[src/rtl/period_meter_if.sv]
// rtl/period_meter_if.sv - measured-clock input and period/lock/timeout result bundle
interface period_meter_if;
  logic        meas_clk;
  logic [15:0] period;
  logic        period_valid;
  logic        locked;
  logic        timeout;

  modport master (
    output meas_clk,
    input  period,
    input  period_valid,
    input  locked,
    input  timeout
  );

  modport slave (
    input  meas_clk,
    output period,
    output period_valid,
    output locked,
    output timeout
  );
endinterface

[src/rtl/period_meter.sv]
// rtl/period_meter.sv - measures meas_clk period in clk_in cycles with lock and stall detection
module period_meter #(
  parameter int unsigned EXPECTED    = 394,
  parameter int unsigned TOL         = 2,
  parameter int unsigned LOCK_COUNT  = 4,
  parameter int unsigned TIMEOUT_CYC = 4095
) (
  input  logic         clk_in,
  input  logic         reset,
  period_meter_if.slave bus
);

  localparam int unsigned MW = $clog2(LOCK_COUNT + 1);
  localparam logic [15:0] LO_LIM   = 16'(EXPECTED - TOL);
  localparam logic [15:0] HI_LIM   = 16'(EXPECTED + TOL);
  localparam logic [15:0] TO_LIM   = 16'(TIMEOUT_CYC);
  localparam logic [MW-1:0] LOCK_N = MW'(LOCK_COUNT);

  typedef enum logic [1:0] {
    S_IDLE    = 2'd0,
    S_MEASURE = 2'd1,
    S_STALL   = 2'd2
  } state_t;

  // Synchronizer, edge history and rise detector
  logic          sync1_q, sync2_q, sync3_q;
  logic [1:0]    prime_q;
  logic          armed_q;
  logic          edge_q;

  // Measurement FSM state
  state_t        state_q, state_d;
  logic [15:0]   cnt_q, cnt_d;
  logic [15:0]   period_q, period_d;
  logic          valid_q, valid_d;
  logic          locked_q, locked_d;
  logic          timeout_q, timeout_d;
  logic [MW-1:0] match_q, match_d;

  logic          in_range;

  // Bring meas_clk into clk_in domain and flag each rise once.
  // prime_q marks when sync2_q holds a real sample; armed_q requires a
  // genuine low level first, so a meas_clk already high at reset release
  // is not mistaken for a rising edge.
  always_ff @(posedge clk_in) begin
    if (!reset) begin
      sync1_q <= 1'b0;
      sync2_q <= 1'b0;
      sync3_q <= 1'b0;
      prime_q <= 2'b00;
      armed_q <= 1'b0;
      edge_q  <= 1'b0;
    end else begin
      sync1_q <= bus.meas_clk;
      sync2_q <= sync1_q;
      sync3_q <= sync2_q;
      prime_q <= {prime_q[0], 1'b1};
      if (prime_q[1] && !sync2_q) begin
        armed_q <= 1'b1;
      end
      edge_q  <= sync2_q & ~sync3_q & armed_q;
    end
  end

  assign in_range = (cnt_q >= LO_LIM) && (cnt_q <= HI_LIM);

  // State and result registers
  always_ff @(posedge clk_in) begin
    if (!reset) begin
      state_q   <= S_IDLE;
      cnt_q     <= 16'd0;
      period_q  <= 16'd0;
      valid_q   <= 1'b0;
      locked_q  <= 1'b0;
      timeout_q <= 1'b0;
      match_q   <= '0;
    end else begin
      state_q   <= state_d;
      cnt_q     <= cnt_d;
      period_q  <= period_d;
      valid_q   <= valid_d;
      locked_q  <= locked_d;
      timeout_q <= timeout_d;
      match_q   <= match_d;
    end
  end

  // Next-state: count cycles between rises, report, track lock and stalls
  always_comb begin
    state_d   = state_q;
    cnt_d     = cnt_q;
    period_d  = period_q;
    valid_d   = 1'b0;
    locked_d  = locked_q;
    timeout_d = timeout_q;
    match_d   = match_q;

    case (state_q)
      S_IDLE: begin
        cnt_d = 16'd0;
        if (edge_q) begin
          state_d = S_MEASURE;
          cnt_d   = 16'd1;
        end
      end

      S_MEASURE: begin
        if (edge_q) begin
          // A rise coinciding with the timeout count still closes the period.
          period_d = cnt_q;
          valid_d  = 1'b1;
          cnt_d    = 16'd1;
          if (in_range) begin
            if (match_q < LOCK_N) begin
              match_d = match_q + MW'(1);
            end
          end else begin
            match_d = '0;
          end
          locked_d = (match_d == LOCK_N);
        end else if (cnt_q == TO_LIM) begin
          state_d   = S_STALL;
          timeout_d = 1'b1;
          locked_d  = 1'b0;
          match_d   = '0;
          cnt_d     = 16'd0;
        end else begin
          cnt_d = cnt_q + 16'd1;
        end
      end

      S_STALL: begin
        timeout_d = 1'b1;
        // The first rise after a stall only restarts the count.
        if (edge_q) begin
          state_d   = S_MEASURE;
          cnt_d     = 16'd1;
          timeout_d = 1'b0;
        end
      end

      default: begin
        state_d = S_IDLE;
        cnt_d   = 16'd0;
      end
    endcase
  end

  assign bus.period       = period_q;
  assign bus.period_valid = valid_q;
  assign bus.locked       = locked_q;
  assign bus.timeout      = timeout_q;

endmodule

[src/flat_wrapper.sv]
// flat-port wrapper written by rule: the top's interface ports become plain ports
module period_meter_flat 
#(
  parameter int unsigned EXPECTED    = 394,
  parameter int unsigned TOL         = 2,
  parameter int unsigned LOCK_COUNT  = 4,
  parameter int unsigned TIMEOUT_CYC = 4095
)
  (clk_in, reset, bus_meas_clk, bus_period, bus_period_valid, bus_locked, bus_timeout);
  period_meter_if bus_i ();
  input  logic clk_in;
  input  logic reset;
  input wire logic [$bits(bus_i.meas_clk)-1:0] bus_meas_clk;
  output wire logic [$bits(bus_i.period)-1:0] bus_period;
  output wire logic [$bits(bus_i.period_valid)-1:0] bus_period_valid;
  output wire logic [$bits(bus_i.locked)-1:0] bus_locked;
  output wire logic [$bits(bus_i.timeout)-1:0] bus_timeout;
  assign bus_i.meas_clk = bus_meas_clk;
  assign bus_period = bus_i.period;
  assign bus_period_valid = bus_i.period_valid;
  assign bus_locked = bus_i.locked;
  assign bus_timeout = bus_i.timeout;
  period_meter #(.EXPECTED(EXPECTED), .TOL(TOL), .LOCK_COUNT(LOCK_COUNT), .TIMEOUT_CYC(TIMEOUT_CYC)) u_core (.clk_in(clk_in), .reset(reset), .bus(bus_i));
endmodule
[config.mk]
export PLATFORM = ihp-sg13g2
export DESIGN_NAME = period_meter_flat
export DESIGN_NICKNAME = d
export VERILOG_FILES = /design/src/rtl/period_meter_if.sv /design/src/rtl/period_meter.sv /design/src/flat_wrapper.sv
export SDC_FILE = /design/constraint.sdc
export NUM_CORES = 1
export LEC_CHECK = 0
export BUFFER_PORTS_ARGS = -buffer_cell sg13g2_buf_2
export CAP_MARGIN = 15
export CORE_MARGIN = 20
export CORE_UTILIZATION = 52
export CTS_CLUSTER_SIZE = 6
export DETAILED_ROUTE_END_ITERATION = 10
export GPL_ROUTABILITY_DRIVEN = 0
export PLACE_DENSITY_LB_ADDON = 0.25
export SYNTH_ARGS = -nofsm -noshare
export SYNTH_HDL_FRONTEND = slang
export SYNTH_SLANG_ARGS = --single-unit
[constraint.sdc]
create_clock -name clk_in -period 1.2 [get_ports clk_in]
set_input_delay 0.24 -clock clk_in [delete_from_list [all_inputs] [get_ports clk_in]]
set_output_delay 0.24 -clock clk_in [all_outputs]
set_load 0.05 [all_outputs]
[ihp-sg13g2_excerpts/config.mk]
# Some lines of ihp-sg13g2/config.mk
# The design's config.mk overrides what is set with ?=.
export DONT_USE_CELLS += \
sg13g2_lgcp_1 \
sg13g2_sighold \
sg13g2_slgcp_1 \
sg13g2_dfrbp_2
export MIN_ROUTING_LAYER    ?= Metal2
export MAX_ROUTING_LAYER    ?= Metal5
[ihp-sg13g2_excerpts/tech.lef]
# Some lines of ihp-sg13g2/lef/sg13g2_tech.lef
LAYER Metal1
  TYPE ROUTING ;
  DIRECTION HORIZONTAL ;
  PITCH 0.42 ;
  WIDTH 0.16 ;
END Metal1
LAYER Metal2
  TYPE ROUTING ;
  DIRECTION VERTICAL ;
  PITCH 0.48 ;
  WIDTH 0.20 ;
END Metal2
LAYER Metal3
  TYPE ROUTING ;
  DIRECTION HORIZONTAL ;
  PITCH 0.42 ;
  WIDTH 0.20 ;
END Metal3
LAYER Metal4
  TYPE ROUTING ;
  DIRECTION VERTICAL ;
  PITCH 0.48 ;
  WIDTH 0.20 ;
END Metal4
LAYER Metal5
  TYPE ROUTING ;
  DIRECTION HORIZONTAL ;
  PITCH 0.42 ;
  WIDTH 0.20 ;
END Metal5
# Some lines of ihp-sg13g2/lef/sg13g2_stdcell.lef
SITE CoreSite
  CLASS CORE ;
  SIZE 0.48 BY 3.78 ;
END CoreSite
[ihp-sg13g2_excerpts/setRC.tcl]
# Some lines of ihp-sg13g2/setRC.tcl
# kohm/um and pF/um, for estimates until the routed wires are extracted.
set_layer_rc -layer Metal2 -resistance 2.53519E-03 -capacitance 1.69121E-04
set_layer_rc -layer Metal3 -resistance 1.54329E-03 -capacitance 1.82832E-04
set_layer_rc -layer Metal4 -resistance 6.31424E-04 -capacitance 1.66454E-04
set_layer_rc -layer Metal5 -resistance 6.84051E-04 -capacitance 8.57431E-05
set_wire_rc -signal -resistance 2.07259E-03 -capacitance 1.73072E-04
set_wire_rc -clock -resistance 2.48603E-03 -capacitance 1.44812E-04
[ihp-sg13g2_excerpts/cells.lib]
/* An excerpt, not the whole library; the values are those that the flow read. It holds, for a
   selection of cell families, the type with the most total area after synthesis of run 1. Some
   cells of the worst setup path after layout of run 1 are included. Some of that path's arcs have
   their delay table, with only the index points near the path's slews and loads. Where several
   tables fit an arc's edges, the slowest sets its delay; tables that set no delay on this path are
   left out. Everything else is left out. */
/* ihp-sg13g2/lib/sg13g2_stdcell_typ_1p20V_25C.lib */
library (sg13g2_stdcell_typ_1p20V_25C) {
  delay_model : table_lookup;
  capacitive_load_unit (1,pf);
  leakage_power_unit : "1pW";
  time_unit : "1ns";
  voltage_unit : "1V";
  nom_temperature : 25;
  nom_voltage : 1.2;
  operating_conditions (sg13g2_stdcell_typ_1p20V_25C) {
    process : 1;
    temperature : 25;
    voltage : 1.2;
  }
  lu_table_template (TIMING_DELAY_7x7ds1) {
    variable_1 : input_net_transition;
    variable_2 : total_output_net_capacitance;
  }
  cell (sg13g2_a21oi_1) {
    area : 9.072;
    cell_leakage_power : 114.477;
    pin (Y) {
      direction : "output";
      function : "!((A1*A2)+B1)";
    }
    pin (A1) {
      direction : "input";
      capacitance : 0.00301392;
    }
    pin (A2) {
      direction : "input";
      capacitance : 0.00304949;
    }
    pin (B1) {
      direction : "input";
      capacitance : 0.00287829;
    }
  }
  cell (sg13g2_a221oi_1) {
    area : 14.5152;
    pin (Y) {
      direction : "output";
      function : "!((A1*A2)+(B1*B2)+C1)";
      timing () {
        related_pin : "B1";
        timing_sense : negative_unate;
        timing_type : combinational;
        when : "(A1 * !A2 * B2 * !C1)";
        cell_rise (TIMING_DELAY_7x7ds1) {
          index_1 ("0.0186, 0.0966");
          index_2 ("0.001, 0.0234");
          values ( \
            "0.0954356, 0.296232", \
            "0.122105, 0.32595" \
          );
        }
      }
    }
    pin (A1) {
      direction : "input";
      capacitance : 0.00296655;
    }
    pin (A2) {
      direction : "input";
      capacitance : 0.00300247;
    }
    pin (B1) {
      direction : "input";
      capacitance : 0.00292453;
    }
    pin (B2) {
      direction : "input";
      capacitance : 0.00302059;
    }
    pin (C1) {
      direction : "input";
      capacitance : 0.0028559;
    }
  }
  cell (sg13g2_buf_2) {
    area : 9.072;
    pin (X) {
      direction : "output";
      function : "A";
      timing () {
        related_pin : "A";
        timing_sense : positive_unate;
        timing_type : combinational;
        cell_rise (TIMING_DELAY_7x7ds1) {
          index_1 ("0.0186, 0.0966, 0.174, 0.3294");
          index_2 ("0.001, 0.0468");
          values ( \
            "0.0560683, 0.126202", \
            "0.0935084, 0.164723", \
            "0.117733, 0.190429", \
            "0.152792, 0.229717" \
          );
        }
      }
    }
    pin (A) {
      direction : "input";
      capacitance : 0.00261926;
    }
  }
  cell (sg13g2_dfrbpq_1) {
    area : 48.9888;
    cell_leakage_power : 510.516;
    pin (Q) {
      direction : "output";
      function : "IQ";
      timing () {
        related_pin : "CLK";
        timing_sense : non_unate;
        timing_type : rising_edge;
        cell_rise (TIMING_DELAY_7x7ds1) {
          index_1 ("0.0186, 0.0966");
          index_2 ("0.001, 0.0234");
          values ( \
            "0.156312, 0.221556", \
            "0.193883, 0.259702" \
          );
        }
      }
    }
    pin (CLK) {
      direction : "input";
      capacitance : 0.00276968;
    }
    pin (D) {
      direction : "input";
      capacitance : 0.00141962;
    }
    pin (RESET_B) {
      direction : "input";
      capacitance : 0.00508666;
    }
    ff (IQ,IQN) {
      clear : "RESET_B'";
      clocked_on : "CLK";
      next_state : "D";
    }
  }
  cell (sg13g2_nand2_1) {
    area : 7.2576;
    cell_leakage_power : 81.2456;
    pin (Y) {
      direction : "output";
      function : "!(A*B)";
    }
    pin (A) {
      direction : "input";
      capacitance : 0.00288593;
    }
    pin (B) {
      direction : "input";
      capacitance : 0.00297812;
    }
  }
  cell (sg13g2_nand4_1) {
    area : 10.8864;
    pin (Y) {
      direction : "output";
      function : "!(A*B*C*D)";
      timing () {
        related_pin : "D";
        timing_sense : negative_unate;
        timing_type : combinational;
        cell_fall (TIMING_DELAY_7x7ds1) {
          index_1 ("0.0186, 0.0966, 0.174");
          index_2 ("0.001, 0.0234, 0.039");
          values ( \
            "0.0829563, 0.26089, 0.383439", \
            "0.108794, 0.289985, 0.412895", \
            "0.1265, 0.313436, 0.436884" \
          );
        }
      }
    }
    pin (A) {
      direction : "input";
      capacitance : 0.00287103;
    }
    pin (B) {
      direction : "input";
      capacitance : 0.00301034;
    }
    pin (C) {
      direction : "input";
      capacitance : 0.00302907;
    }
    pin (D) {
      direction : "input";
      capacitance : 0.00299934;
    }
  }
  cell (sg13g2_nor2_1) {
    area : 7.2576;
    cell_leakage_power : 82.9235;
    pin (Y) {
      direction : "output";
      function : "!(A+B)";
    }
    pin (A) {
      direction : "input";
      capacitance : 0.00304068;
    }
    pin (B) {
      direction : "input";
      capacitance : 0.00291906;
    }
  }
  cell (sg13g2_nor4_2) {
    area : 21.7728;
    pin (Y) {
      direction : "output";
      function : "!(A+B+C+D)";
      timing () {
        related_pin : "C";
        timing_sense : negative_unate;
        timing_type : combinational;
        cell_rise (TIMING_DELAY_7x7ds1) {
          index_1 ("0.0186, 0.0966, 0.174");
          index_2 ("0.001, 0.0468");
          values ( \
            "0.0914896, 0.366506", \
            "0.115165, 0.392629", \
            "0.13108, 0.416917" \
          );
        }
      }
    }
    pin (A) {
      direction : "input";
      capacitance : 0.00575888;
    }
    pin (B) {
      direction : "input";
      capacitance : 0.00571716;
    }
    pin (C) {
      direction : "input";
      capacitance : 0.00567206;
    }
    pin (D) {
      direction : "input";
      capacitance : 0.00553397;
    }
  }
}
After elaboration in Yosys (flattened, before gate mapping)
Cells that the tools add are included.
Storage, ports and cells
  register bits: 47
  output and inout port bits: 19
Cells by class
  order comparisons: 3
  equality and inequality tests: 8
  reductions and logical operators: 12
  mux-type cells: 23
  bitwise gates (word level): 3
  add/sub/neg operators: 2
Operator list (number)
  16-bit two-way mux: 3
  16-bit one-hot mux with 3 select lines: 1
  3-bit two-way mux: 6
  16-bit by 1-bit adder with 16-bit output (second input constant): 1
  16-bit by 12-bit equality test with 1-bit output (second input constant): 1
  16-bit by 9-bit >= comparator with 1-bit output (second input constant): 1
  16-bit by 9-bit <= comparator with 1-bit output (second input constant): 1
  1-bit two-way mux: 8
  2-bit two-way mux: 3
  2-bit by 1-bit inequality test with 1-bit output (second input constant): 3
  2-bit AND reduction: 3
  3-bit AND reduction: 2
  2-bit one-hot mux with 2 select lines: 1
  2-bit nonzero test: 2
  3-bit by 1-bit adder with 3-bit output (second input constant): 1
  3-bit equality test (second input constant): 1
  3-bit < comparator (second input constant): 1
  1-bit bitwise AND: 2
  2-bit by 1-bit equality test with 1-bit output (second input constant): 1
  2-bit equality test (second input constant): 1
  1-bit logical AND: 2
  2-bit zero test: 1
  2-bit inequality test (second input constant): 1
  1-bit one-hot mux with 2 select lines: 1
  3 further kinds: 3

Logic depth before layout (Yosys ltp)
Gate-level depths: netlist of run 1.
  depth after elaboration: 7
  gate-level depth with buffers: 7

Worst setup path before layout of run 1
Ideal clock, no wire load.
  kind: register to register
  start: register u_core.cnt_q[1]
  end: register u_core.locked_q (netlist: u_core.bus.locked)
  arrival: 1.081 ns
  clock period less this slack: 1.200 ns
  data required time: 1.081 ns
  cell stages (with the launch flop): 6
  setup slack: 0.000 ns
  path through: dfrbpq_1 > nand4_1 > nor4_2 > a22oi_1 > and3_1 > or2_1
On the way
  word-level cells in the longest chain between the ends: 7
RTL lines
  start: declaration: line period_meter.sv:33  | logic [15:0] cnt_q, cnt_d;
  start signal: assignment: line period_meter.sv:80  | cnt_q <= cnt_d;
  16-bit by 9-bit >= comparator with 1-bit output / 16-bit by 9-bit <= comparator with 1-bit output (equally long branches): line period_meter.sv:66  | assign in_range = (cnt_q >= LO_LIM) && (cnt_q <= HI_LIM);
  1-bit logical AND: line period_meter.sv:66
  3-bit two-way mux: line period_meter.sv:114  | if (in_range) begin
  3-bit two-way mux: line period_meter.sv:109  | if (edge_q) begin
  3-bit two-way mux: line period_meter.sv:99  | case (state_q)
  3-bit equality test: line period_meter.sv:121  | locked_d = (match_d == LOCK_N);
  1-bit two-way mux: line period_meter.sv:109
  end signal: assignment: line period_meter.sv:83  | locked_q <= locked_d;
  end: declaration: line period_meter.sv:36  | logic locked_q, locked_d;
Parallel ways exist; a longest one is shown, timed or not. The select of a mux whose other input is x is not followed.
A chain may end at the register's enable or synchronous reset.

Final worst setup path of run 1
  start: register u_core.cnt_q[8]
  end: register u_core.timeout_q (netlist: u_core.bus.timeout)
On the way
  word-level cells in the longest chain between the ends: 3
RTL lines
  16-bit by 12-bit equality test with 1-bit output: line period_meter.sv:122  | end else if (cnt_q == TO_LIM) begin
  2-bit by 1-bit inequality test with 1-bit output (no line)
  3-bit AND reduction (no line)
  end signal: assignment: line period_meter.sv:84  | timeout_q <= timeout_d;
  end: declaration: line period_meter.sv:37  | logic timeout_q, timeout_d;
No other way between the ends.

The excerpt's cells in the synthesized netlist of run 1
Cells by type
  dfrbpq_1: number 47, area of all instances 2302.5 um^2
  a21oi_1: number 26, area of all instances 235.9 um^2
  nand2_1: number 28, area of all instances 203.2 um^2
  nor2_1: number 23, area of all instances 166.9 um^2
  nand4_1: number 8, area of all instances 87.1 um^2
  a221oi_1: number 2, area of all instances 29.0 um^2
  nor4_2: number 1, area of all instances 21.8 um^2
  buf_2: number 1, area of all instances 9.1 um^2
  types not in the excerpt (17): number 105, area of all instances 974.1 um^2
  all cells: number 241, area of all instances 4029.6 um^2

Worst setup path after layout of run 1, arc by arc
With extracted wires. A load is pins plus wire; the timer also models wire resistance, so a delay can differ from the table's value at that load.
Launch
  kind: register to register
  clock arrival at the launching flip-flop: 0.2239 ns
Arcs
  dfrbpq_1: arc CLK to Q, transitions rise to rise, input wire delay 0.0000 ns, input transition 0.0422 ns, load capacitance 0.0071 pF, cell delay 0.1856 ns
  nand4_1: arc D to Y, transitions rise to fall, input wire delay 0.0000 ns, input transition 0.0393 ns, load capacitance 0.0131 pF, cell delay 0.1863 ns
  nor4_2: arc C to Y, transitions fall to rise, input wire delay 0.0002 ns, input transition 0.1740 ns, load capacitance 0.0125 pF, cell delay 0.2029 ns
  buf_2: arc A to X, transitions rise to rise, input wire delay 0.0001 ns, input transition 0.1765 ns, load capacitance 0.0181 pF, cell delay 0.1453 ns
  buf_2: arc A to X, transitions rise to rise, input wire delay 0.0002 ns, input transition 0.0519 ns, load capacitance 0.0119 pF, cell delay 0.0887 ns
  nand4_1: arc D to Y, transitions rise to fall, input wire delay 0.0002 ns, input transition 0.0360 ns, load capacitance 0.0037 pF, cell delay 0.1103 ns
  a221oi_1: arc B1 to Y, transitions fall to rise, input wire delay 0.0000 ns, input transition 0.0877 ns, load capacitance 0.0034 pF, cell delay 0.1404 ns
At the end point
  arrival: 1.2845 ns
  data required time: 1.2883 ns
  setup slack: 0.0038 ns

==> results.md, run 1 <==
* Run status: completed
* R2r setup slk at around 0.0038 ns
* Worst Hold Launch: bus_meas_clk
* Number of DRC markers after the initial detailed-route iteration at 86
* Part of the total power dissipated in sequential elements at 76.6%
* Most common cell in the netlist: dfrbpq_1
* Area share of the largest cell type after synthesis at a little under three fifths
* Number of global-route vias before repair at roughly 1900
* Total Die Area at 0.01639 mm^2
* Ratio of cells with drive above 1 in the final layout at between 10% and 20%
* Worst Hold Slack at 0.1710 ns
* Fillers at about 380
* Die span in y at between 100 and 150 um
* CTS sink cnt at 47
* Number of nets at the end of the flow at approximately 360
* Number of antenna diodes at 0
* Sw Share at around an eighth
* Num rows at 22
* Effective utilization at floorplan at 55.17%
* Cell chain of the critical path: nand4_1, nor4_2, buf_2, buf_2, nand4_1, a221oi_1
* 1st-pass router iterations at 4
* Post-synth top area cell: dfrbpq_1
* Worst Path Required at roughly 1.3 ns
* Number of max-fanout violations in the final report at 0
* Commonest cells post-synth: dfrbpq_1 (47), nand2_1 (28), a21oi_1 (26)
* TritonCTS clock tree: done
* Primary FF master, synth: dfrbpq_1
* Clock-pin slew on the worst setup and hold paths at 0.05 ns
* Synthesis-to-layout area growth at 24.04%
* FF+latch count, synth at 47
* Post-layout min period at about 1.2 ns
* Number of non-filler instances in the completed layout at 352
* Final core area utilization at 68.43%
* Cells after synthesis at 241
* FF-to-FF path depth at 6
* Remaining Overflow, GRT at 0
* TritonCTS Buffers at 9
* Post-route clock skew at ~0.0043 ns
* Number of maximum-capacitance constraint violations at 0
* Vias/cell at ~5.5
* Worst slew margin relative to its limit at around nine tenths
* Die extent in x at approximately 130 um
* Portion of the post-synthesis area used by sequential elements at 57.14%
* Port-buffer cells at 21
* Master cell of the clock root buffer: buf_4
* Peak supply drop at around 7900 uV
* Placed Cells at around 340
* Net switching power at between 300 and 400 uW
* Final number of hold-violating endpoints at 0
* Total of hold buffers inserted after clock tree synthesis at 0
* Worst hold path stage count at 2
* Share of total power in the clock network at between 20% and 30%
* Distinct cells, synth at 25
* Routed Antenna Nets at 0
* Avg WL per Cell at ~21 um
* Yosys warning total at 1
* WHS Endpoint: u_core.sync1_q$_SDFF_PN0_
* Final critical-path share of the clock period at 99.68%
* Crit path capture type: flop
* FMAX at between 800 and 900 MHz
* Count of final max-slew check failures at 0
* Worst EP arrival at roughly 1.3 ns
* # setup viols final at 0
* Unrepaired setup endpoints after global routing: yes
* CTS H-tree lvls at 3
* Worst min-delay path class: input pin to flop
* Cell type of the slowest stage on the worst timing path: nor4_2
* Insertion delay of the later-clocked pin in the worst-skew pair at between 0.2 and 0.25 ns
* Crit Path Class: flop to flop
* I/O Pins at 22
* Maximum buffer depth of the clock tree at 2
* HPWL reported at the end of detailed placement at around 5600 um
* Wire length of the first global-routing pass at around 11000 um
* Avg Synthesized Cell Area at 16.72 um^2
* P_int at roughly 2.4 mW
* Worst-Margin Slew at between 0.2 and 0.3 ns
* Ranking of synthesized cells by area: dfrbpq_1 (57%), a21oi_1 (5.9%), nand2_1 (5.0%)
* GRT Overall Usage at 6.247%
* Pin count of the biggest net entering global routing at 9
* Longest individual stage delay on the worst path at ~0.20 ns
* Leakage component of the power at between 150 and 200 nW
* Power density of the placed cells at around 560 mW/mm^2
* Top fanout value on the critical path at 4
* Residual DRC count at 0
* Reg-to-reg endpoint: u_core.bus.timeout$_SDFFE_PN0P_
* Tap cells at 0
* Worst setup SP type: flop
* Reg-to-reg critical path startpoint: u_core.cnt_q[8]$_SDFFE_PN0P_
* Comb power frac at under 10%
* Total via count in the routed design at ~1900
* Post-synthesis cell area at between 0.004 and 0.005 mm^2
* Number of antenna violations at the first check in global routing at 0
* Core Footprint at about 0.0073 mm^2
* Total detailed-routing wirelength at around 7400 um
[kinds of logic (layout without fill, tap and decap cells)]
kind of cell / after synthesis / in the layout / synth area share [%]
other cells: 1 / 47 / 0.1801
simple gates: 115 / 115 / 24.90
xor+xnor: 9 / 9 / 3.242
flops: 47 / 47 / 57.14
buf+inv: 23 / 88 / 3.647
compound gates: 46 / 46 / 10.89
[layout make-up]
cell class	count	area [um^2]	share of cell area [%]
clock buffer	9	130.6	2.613
clock inverter	1	5.443	0.1089
inverter	12	65.32	1.307
multi-input combinational	170	1611	32.23
sequential	47	2306	46.13
tie	47	341.1	6.824
timing repair buffer	66	538.9	10.78
[metal layers]
| metal | vias to the layer above | part of all wire, % | track usage [%] | routed length, um |
|---|---|---|---|---|
| Metal1 | 1042 | - | - | - |
| Metal2 | 847 | 54 | 16.27 | 3996 |
| Metal3 | 52 | 42 | 9.540 | 3116 |
| Metal4 | 2 | 3.5 | 0 | 255 |
| Metal5 | - | 0.014 | 0 | 1 |
[metrics by stage]
step	cell area [um^2]	setup slack [ns]	total power, mW	setup TNS [ns]
floorplan	4364	0.01611	2.187	0
global placement	4759	0.003648	2.199	0
detailed placement	4759	-0.05688	2.201	-0.1067
CTS	4933	0.01384	2.789	0
global route	4999	-0.06172	2.865	-0.2860
finish	4999	0.003806	2.776	0
[critical path: cells and delay by family (launching register included)]
| kind | cells | cell delay, ns |
|---|---|---|
| AND/OR/NAND/NOR | 3 | 0.50 |
| AO/OA/AOI/OAI | 1 | 0.14 |
| buffers and inverters | 2 | 0.24 |
| flip-flops | 1 | 0.19 |
[power by group through the flow]
| stage | logic [mW] | clock network (mW) | registers (mW) |
|---|---|---|---|
| after global placement | 0.0470 | 0 | 2.15 |
| after global routing | 0.0592 | 0.684 | 2.12 |
| after CTS | 0.0482 | 0.616 | 2.12 |
| after floorplan | 0.0349 | 0 | 2.15 |
| final | 0.0525 | 0.598 | 2.13 |
| after detailed placement | 0.0480 | 0 | 2.15 |
[worst max path at each step]
stage / startpoint / endpoint / slack [ns] / cells after the start
floorplan: u_core.cnt_q[1]$_SDFFE_PN0P_ / u_core.bus.locked$_SDFFE_PN0P_ / 0.02 / 5
global placement: u_core.cnt_q[7]$_SDFFE_PN0P_ / u_core.cnt_q[15]$_SDFFE_PN0P_ / 0.004 / 6
detailed placement: u_core.cnt_q[7]$_SDFFE_PN0P_ / u_core.cnt_q[14]$_SDFFE_PN0P_ / -0.06 / 6
CTS: u_core.cnt_q[8]$_SDFFE_PN0P_ / u_core.cnt_q[14]$_SDFFE_PN0P_ / 0.01 / 6
global route: u_core.cnt_q[5]$_SDFFE_PN0P_ / u_core.bus.timeout$_SDFFE_PN0P_ / -0.06 / 6
finish: u_core.cnt_q[8]$_SDFFE_PN0P_ / u_core.bus.timeout$_SDFFE_PN0P_ / 0.004 / 6
[state kept, by name, indices dropped and copies added, names as in the netlist]
name,flops
u_core.prime_q,2
u_core.bus.period_valid,1
u_core.edge_q,1
u_core.cnt_q,16
u_core.bus.locked,1
u_core.sync2_q,1
u_core.sync1_q,1
u_core.armed_q,1
u_core.match_q,3
u_core.sync3_q,1
u_core.state_q,2
u_core.bus.timeout,1
u_core.bus.period,16
[layout by cell type, fill, tap and decap left out, types with 7 or more instances in the layout]
cell type / instances
tiehi: 47
dfrbpq_1: 45
buf_2: 33
buf_1: 33
nand2_1: 28
a21oi_1: 25
nor2_1: 23
nand3_1: 22
inv_1: 13
o21ai_1: 12
and2_1: 10
buf_4: 9
nand4_1: 8
xor2_1: 7
[repair_timing]
action | in CTS | in global routing
setup buffers | 4 | 2
gates resized for setup | 2 | 15
pin swaps | 1 | 4
setup endpoints to repair | 4 | 19
No activity file was read; power rests on OpenSTA's default activity.
==> run 2, diff against run 1 <==
RECOVER_POWER = 100   (was not set)
==> results.md, run 2 (synthesis results as in run 1) <==
* Commonest non-fill, non-tap cells in the layout: buf_1 (55), tiehi (47), dfrbpq_1 (46)
* Worst EP arrival at around 1.3 ns
* Remaining Overflow, GRT at 0
* Final critical-path share of the clock period at 99.11%
* TritonCTS Buffers at 9
* Crit path capture type: flop
* Number of antenna violations at the first check in global routing at 0
* TritonCTS clock tree: done
* Worst Hold Launch: bus_meas_clk
* Number of non-filler instances in the completed layout at ~350
* Residual DRC count at 0
* Cell area after layout at 0.004957 mm^2
* Final number of hold-violating endpoints at 0
* Vias/cell at between 5 and 6
* # setup viols final at 0
* Overall power consumption at about 2.8 mW
* Power density of the placed cells at 559.9 mW/mm^2
* Die span in y at ~130 um
* Worst Path Required at approximately 1.3 ns
* R2r setup slk at between 0.01 and 0.015 ns
* Reg-to-reg endpoint: u_core.bus.timeout$_SDFFE_PN0P_
* Number of DRC markers after the initial detailed-route iteration at 90
* Run status: completed
* FMAX at ~840 MHz
* Worst setup SP type: flop
* Crit Path Class: flop to flop
* Reg-to-reg critical path startpoint: u_core.cnt_q[5]$_SDFFE_PN0P_
* Maximum buffer depth of the clock tree at 2
* CTS H-tree lvls at 3
* Metal3 routed WL at 3119 um
* 1st-pass router iterations at 4
* Post-route clock skew at around 0.0043 ns
* Synthesis-to-layout area growth at 23.01%
* Avg WL per Cell at around 21 um
* Top fanout value on the critical path at 4
* Leakage component of the power at between 150 and 200 nW
* Setup crit start: u_core.cnt_q[5]$_SDFFE_PN0P_
* Worst-Margin Slew at approximately 0.27 ns
* Number of nets at the end of the flow at ~360
* Pin count of the biggest net entering global routing at 9
* FF-to-FF path depth at 6
* Final worst setup slack at approximately 0.011 ns
* Num rows at 22
* Number of max-fanout violations in the final report at 0
* Clock-pin slew on the worst setup and hold paths at roughly 0.050 ns
* Die extent in x at ~130 um
* Count of final max-slew check failures at 0
* Worst hold path stage count at 2
* Tap cells at 0
* Wire length of the first global-routing pass at roughly 11000 um
* Number of maximum-capacitance constraint violations at 0
* Pre-CTS worst setup slack at -0.05688 ns
* GRT Overall Usage at between 6 and 7%
* Fillers at slightly below 400
* Area used by multi-input combinational logic at around 0.0016 mm^2
* Core Footprint at 0.007305 mm^2
* Post-DP Area at about 0.0048 mm^2
* Placed Cells at around 340
* Worst min-delay path class: input pin to flop
* Metal2 Routed Length at 3991 um
* TNS Setup at 0 ns
* Routed Antenna Nets at 0
* I/O Pins at 22
* Total via count in the routed design at a little under 2000
* Unrepaired setup endpoints after global routing: yes
* Most common cell after layout, fill and taps aside: buf_1
* Port-buffer cells at 21
* FF/Latch Area at roughly 0.0023 mm^2
* Total detailed-routing wirelength at around 7400 um
* Master cell of the clock root buffer: buf_4
* Insertion delay of the later-clocked pin in the worst-skew pair at between 0.2 and 0.25 ns
* Effective utilization at floorplan at 55.17%
* Metal4 routed wirelength at ~250 um
* Ratio of cells with drive above 1 in the final layout at under 10%
* CTS sink cnt at 47
* Worst slew margin relative to its limit at between 80 and 90%
* Post-layout min period at around 1.2 ns
* Number of antenna diodes at 0
* Peak supply drop at about 8000 uV
* WHS Endpoint: u_core.sync1_q$_SDFF_PN0_
* Number of global-route vias before repair at about 1900
* HPWL reported at the end of detailed placement at ~5600 um
* Total Die Area at 0.01639 mm^2
==> run 2: cell types whose count changed in the layout (fill, tap and decap cells not counted) <==
| cell | previous run | this run |
|---|---|---|
| buf_2 | 33 | 11 |
| dfrbpq_1 | 45 | 46 |
| buf_1 | 33 | 55 |
| dfrbpq_2 | 2 | 1 |
==> run 2: stage by stage <==
step	hold slack, ns	utilization (%)
after global placement	0.2293	65.15
after global routing	0.1559	67.86
after CTS	0.1638	67.54
after floorplan	0.2190	-
after detailed placement	0.2298	65.15
final	0.1714	67.86
==> run 2: worst max path at each step <==
stage	endpoint	slack (ns)	depth (start not counted)
floorplan	u_core.bus.locked$_SDFFE_PN0P_	0.02	5
global placement	u_core.cnt_q[15]$_SDFFE_PN0P_	0.004	6
detailed placement	u_core.cnt_q[14]$_SDFFE_PN0P_	-0.06	6
CTS	u_core.cnt_q[14]$_SDFFE_PN0P_	0.01	6
global route	u_core.bus.timeout$_SDFFE_PN0P_	-0.06	6
finish	u_core.bus.timeout$_SDFFE_PN0P_	0.01	6
==> run 2: final cells by class <==
| cell class | instances | area share [%] |
|---|---|---|
| Sequential cell | 47 | 46.49 |
| Multi-Input combinational cell | 170 | 32.50 |
| Timing Repair Buffer | 66 | 10.07 |
| Tie cell | 47 | 6.881 |
| Clock buffer | 9 | 2.635 |
| Inverter | 12 | 1.318 |
| Clock inverter | 1 | 0.1098 |
==> run 2: worst max-delay path, cell delays in order (launching register included) <==
cell and delay (ns):
dfrbpq_2 0.20, nand4_1 0.19, nor4_2 0.18, buf_2 0.15
buf_2 0.09, nand4_1 0.11, a221oi_1 0.14
==> run 2: power breakdown <==
group	total, mW	internal [mW]	switching [mW]
clock	0.597	0.278	0.319
combinational	0.0520	0.0125	0.0395
sequential	2.13	2.12	0.00274
==> run 2: metal layers <==
layer   global-route usage, %  part of all wire, %  vias up
Metal1                      -                    -     1042
Metal2                  16.27                   54      848
Metal3                  9.540                   42       54
Metal4                      0                  3.4        4
Metal5                      0                0.041        -
==> run 2: what timing repair did <==
action,in CTS,in global routing
hold buffers,0,0
setup endpoints to repair,4,19
hold endpoints to repair,0,0
pin swaps,1,4
resized for setup,2,15
setup buffers,4,2
==> run 3, diff against run 2 <==
MAX_ROUTING_LAYER = Metal4   (was not set)
==> results.md, run 3 (synthesis results as in run 1) <==
* Die extent in x at roughly 130 um
* TritonCTS clock tree: done
* Worst Path Required at ~1.3 ns
* CP bufs+invs at 4
* Avg WL per Cell at 21.04 um
* Reg-to-reg critical path startpoint: u_core.cnt_q[6]$_SDFFE_PN0P_
* FMAX at 836.1 MHz
* P_int at between 2 and 2.5 mW
* Worst slew margin relative to its limit at about nine tenths
* Final core area utilization at around 68%
* Crit Path Class: flop to flop
* Crit path capture type: flop
* Worst EP arrival at 1.28 ns
* Top fanout value on the critical path at 4
* Number of nets at the end of the flow at between 300 and 400
* Num rows at 22
* Comb power frac at 1.9%
* Net switching power at roughly 360 uW
* Number of non-filler instances in the completed layout at 352
* Sw Share at a little over an eighth
* Remaining Overflow, GRT at 0
* Worst path top cell family by delay: buffers and inverters
* Final critical-path share of the clock period at 99.67%
* Total via count in the routed design at a little under 2000
* Power density of the placed cells at around 560 mW/mm^2
* Effective utilization at floorplan at roughly 55%
* Longest individual stage delay on the worst path at between 0.2 and 0.25 ns
* CTS H-tree lvls at 3
* Setup crit start: u_core.cnt_q[6]$_SDFFE_PN0P_
* Ratio of cells with drive above 1 in the final layout at between 7 and 8%
* Routed Antenna Nets at 0
* Commonest non-fill, non-tap cells in the layout: buf_1 (55), tiehi (47), dfrbpq_1 (46)
* Number of maximum-capacitance constraint violations at 0
* Worst min-delay path class: input pin to flop
* Cell chain of the critical path: buf_1, inv_1, nor4_2, buf_2, buf_2, nand4_1, a221oi_1
* Post-route clock skew at a little under 0.004 ns
* Overall power consumption at roughly 2.8 mW
* Insertion delay of the later-clocked pin in the worst-skew pair at about 0.23 ns
* Most common cell after layout, fill and taps aside: buf_1
* Residual DRC count at 0
* TritonCTS Buffers at 9
* Port-buffer cells at 21
* Master cell of the clock root buffer: buf_4
* Peak supply drop at just over 8000 uV
* Cell type of the slowest stage on the worst timing path: dfrbpq_1
* Number of global-route vias before repair at ~1900
* Tap cells at 0
* Number of antenna diodes at 0
* Vias/cell at around 5.6
* Placed Cells at 336
* I/O Pins at 22
* Leakage component of the power at around 160 nW
* Worst Hold Launch: bus_meas_clk
* Core Footprint at between 0.007 and 0.008 mm^2
* Share of total power in the clock network at between 20% and 30%
* Count of final max-slew check failures at 0
* Pin count of the biggest net entering global routing at 9
* Post-layout min period at between 1 and 1.5 ns
* Final number of hold-violating endpoints at 0
* Die span in y at between 100 and 150 um
* Unrepaired setup endpoints after global routing: yes
* GRT Overall Usage at under 10%
* Synthesis-to-layout area growth at 23.01%
* Worst-Margin Slew at about 0.27 ns
* Part of the total power dissipated in sequential elements at between 70% and 80%
* HPWL reported at the end of detailed placement at ~5600 um
* CTS sink cnt at between 40 and 50
* Most frequent CP cell: buf_2
* Wire length of the first global-routing pass at ~11000 um
* Maximum buffer depth of the clock tree at 2
* Number of max-fanout violations in the final report at 0
* Clock-pin slew on the worst setup and hold paths at approximately 0.05 ns
* Number of DRC markers after the initial detailed-route iteration at 88
* Worst setup SP type: flop
* 1st-pass router iterations at 4
* # setup viols final at 0
* Total detailed-routing wirelength at 7406 um
* Number of antenna violations at the first check in global routing at 0
* Total Die Area at ~0.016 mm^2
* Run status: completed
[run 3: power by group through the flow]
stage,Clock (mW),Sequential (mW),Combinational [mW]
finish,0.599,2.13,0.0521
global route,0.682,2.12,0.0587
CTS,0.616,2.12,0.0482
detailed placement,0,2.15,0.0480
global placement,0,2.15,0.0470
floorplan,0,2.15,0.0349
[run 3: final timing paths]
path	endpoint	slack [ns]	cells past startpoint
worst max register to register	u_core.bus.timeout$_SDFFE_PN0P_	0.004	7
worst max-delay path	u_core.bus.timeout$_SDFFE_PN0P_	0.004	7
worst min register to register	u_core.edge_q$_SDFF_PN0_	0.24	1
worst min-delay path	u_core.sync1_q$_SDFF_PN0_	0.17	2
[run 3: area by class of cell]
type | count | area, um^2
clock buffer | 9 | 130.6
inverter | 12 | 65.32
clock inverter | 1 | 5.443
tie | 47 | 341.1
fill | 389 | 2348
timing repair buffer | 66 | 499.0
multi-input combinational | 170 | 1611
sequential | 47 | 2304
[run 3: per-stage QoR]
step                area (um^2)  setup slack, ns  TNS, ns  hold WS [ns]
finish                     4957         0.004019        0        0.1717
global route               4957         -0.06078  -0.4738        0.1559
CTS                        4933          0.01384        0        0.1638
detailed placement         4759         -0.05688  -0.1067        0.2298
global placement           4759         0.003648        0        0.2293
floorplan                  4364          0.01611        0        0.2190
[run 3: layer usage]
layer | vias up | global-route usage, % | routed length [um]
Metal5 | - | - | 0
Metal4 | 0 | 0 | 223
Metal3 | 60 | 9.517 | 3140
Metal2 | 857 | 16.30 | 4043
Metal1 | 1042 | - | -
[run 3: what timing repair did]
item                                    in CTS  in global routing
setup buffers                                4                  2
gates resized for setup                      2                 15
endpoints found under the setup margin       4                 19
hold buffers                                 0                  0
pin swaps                                    1                  4
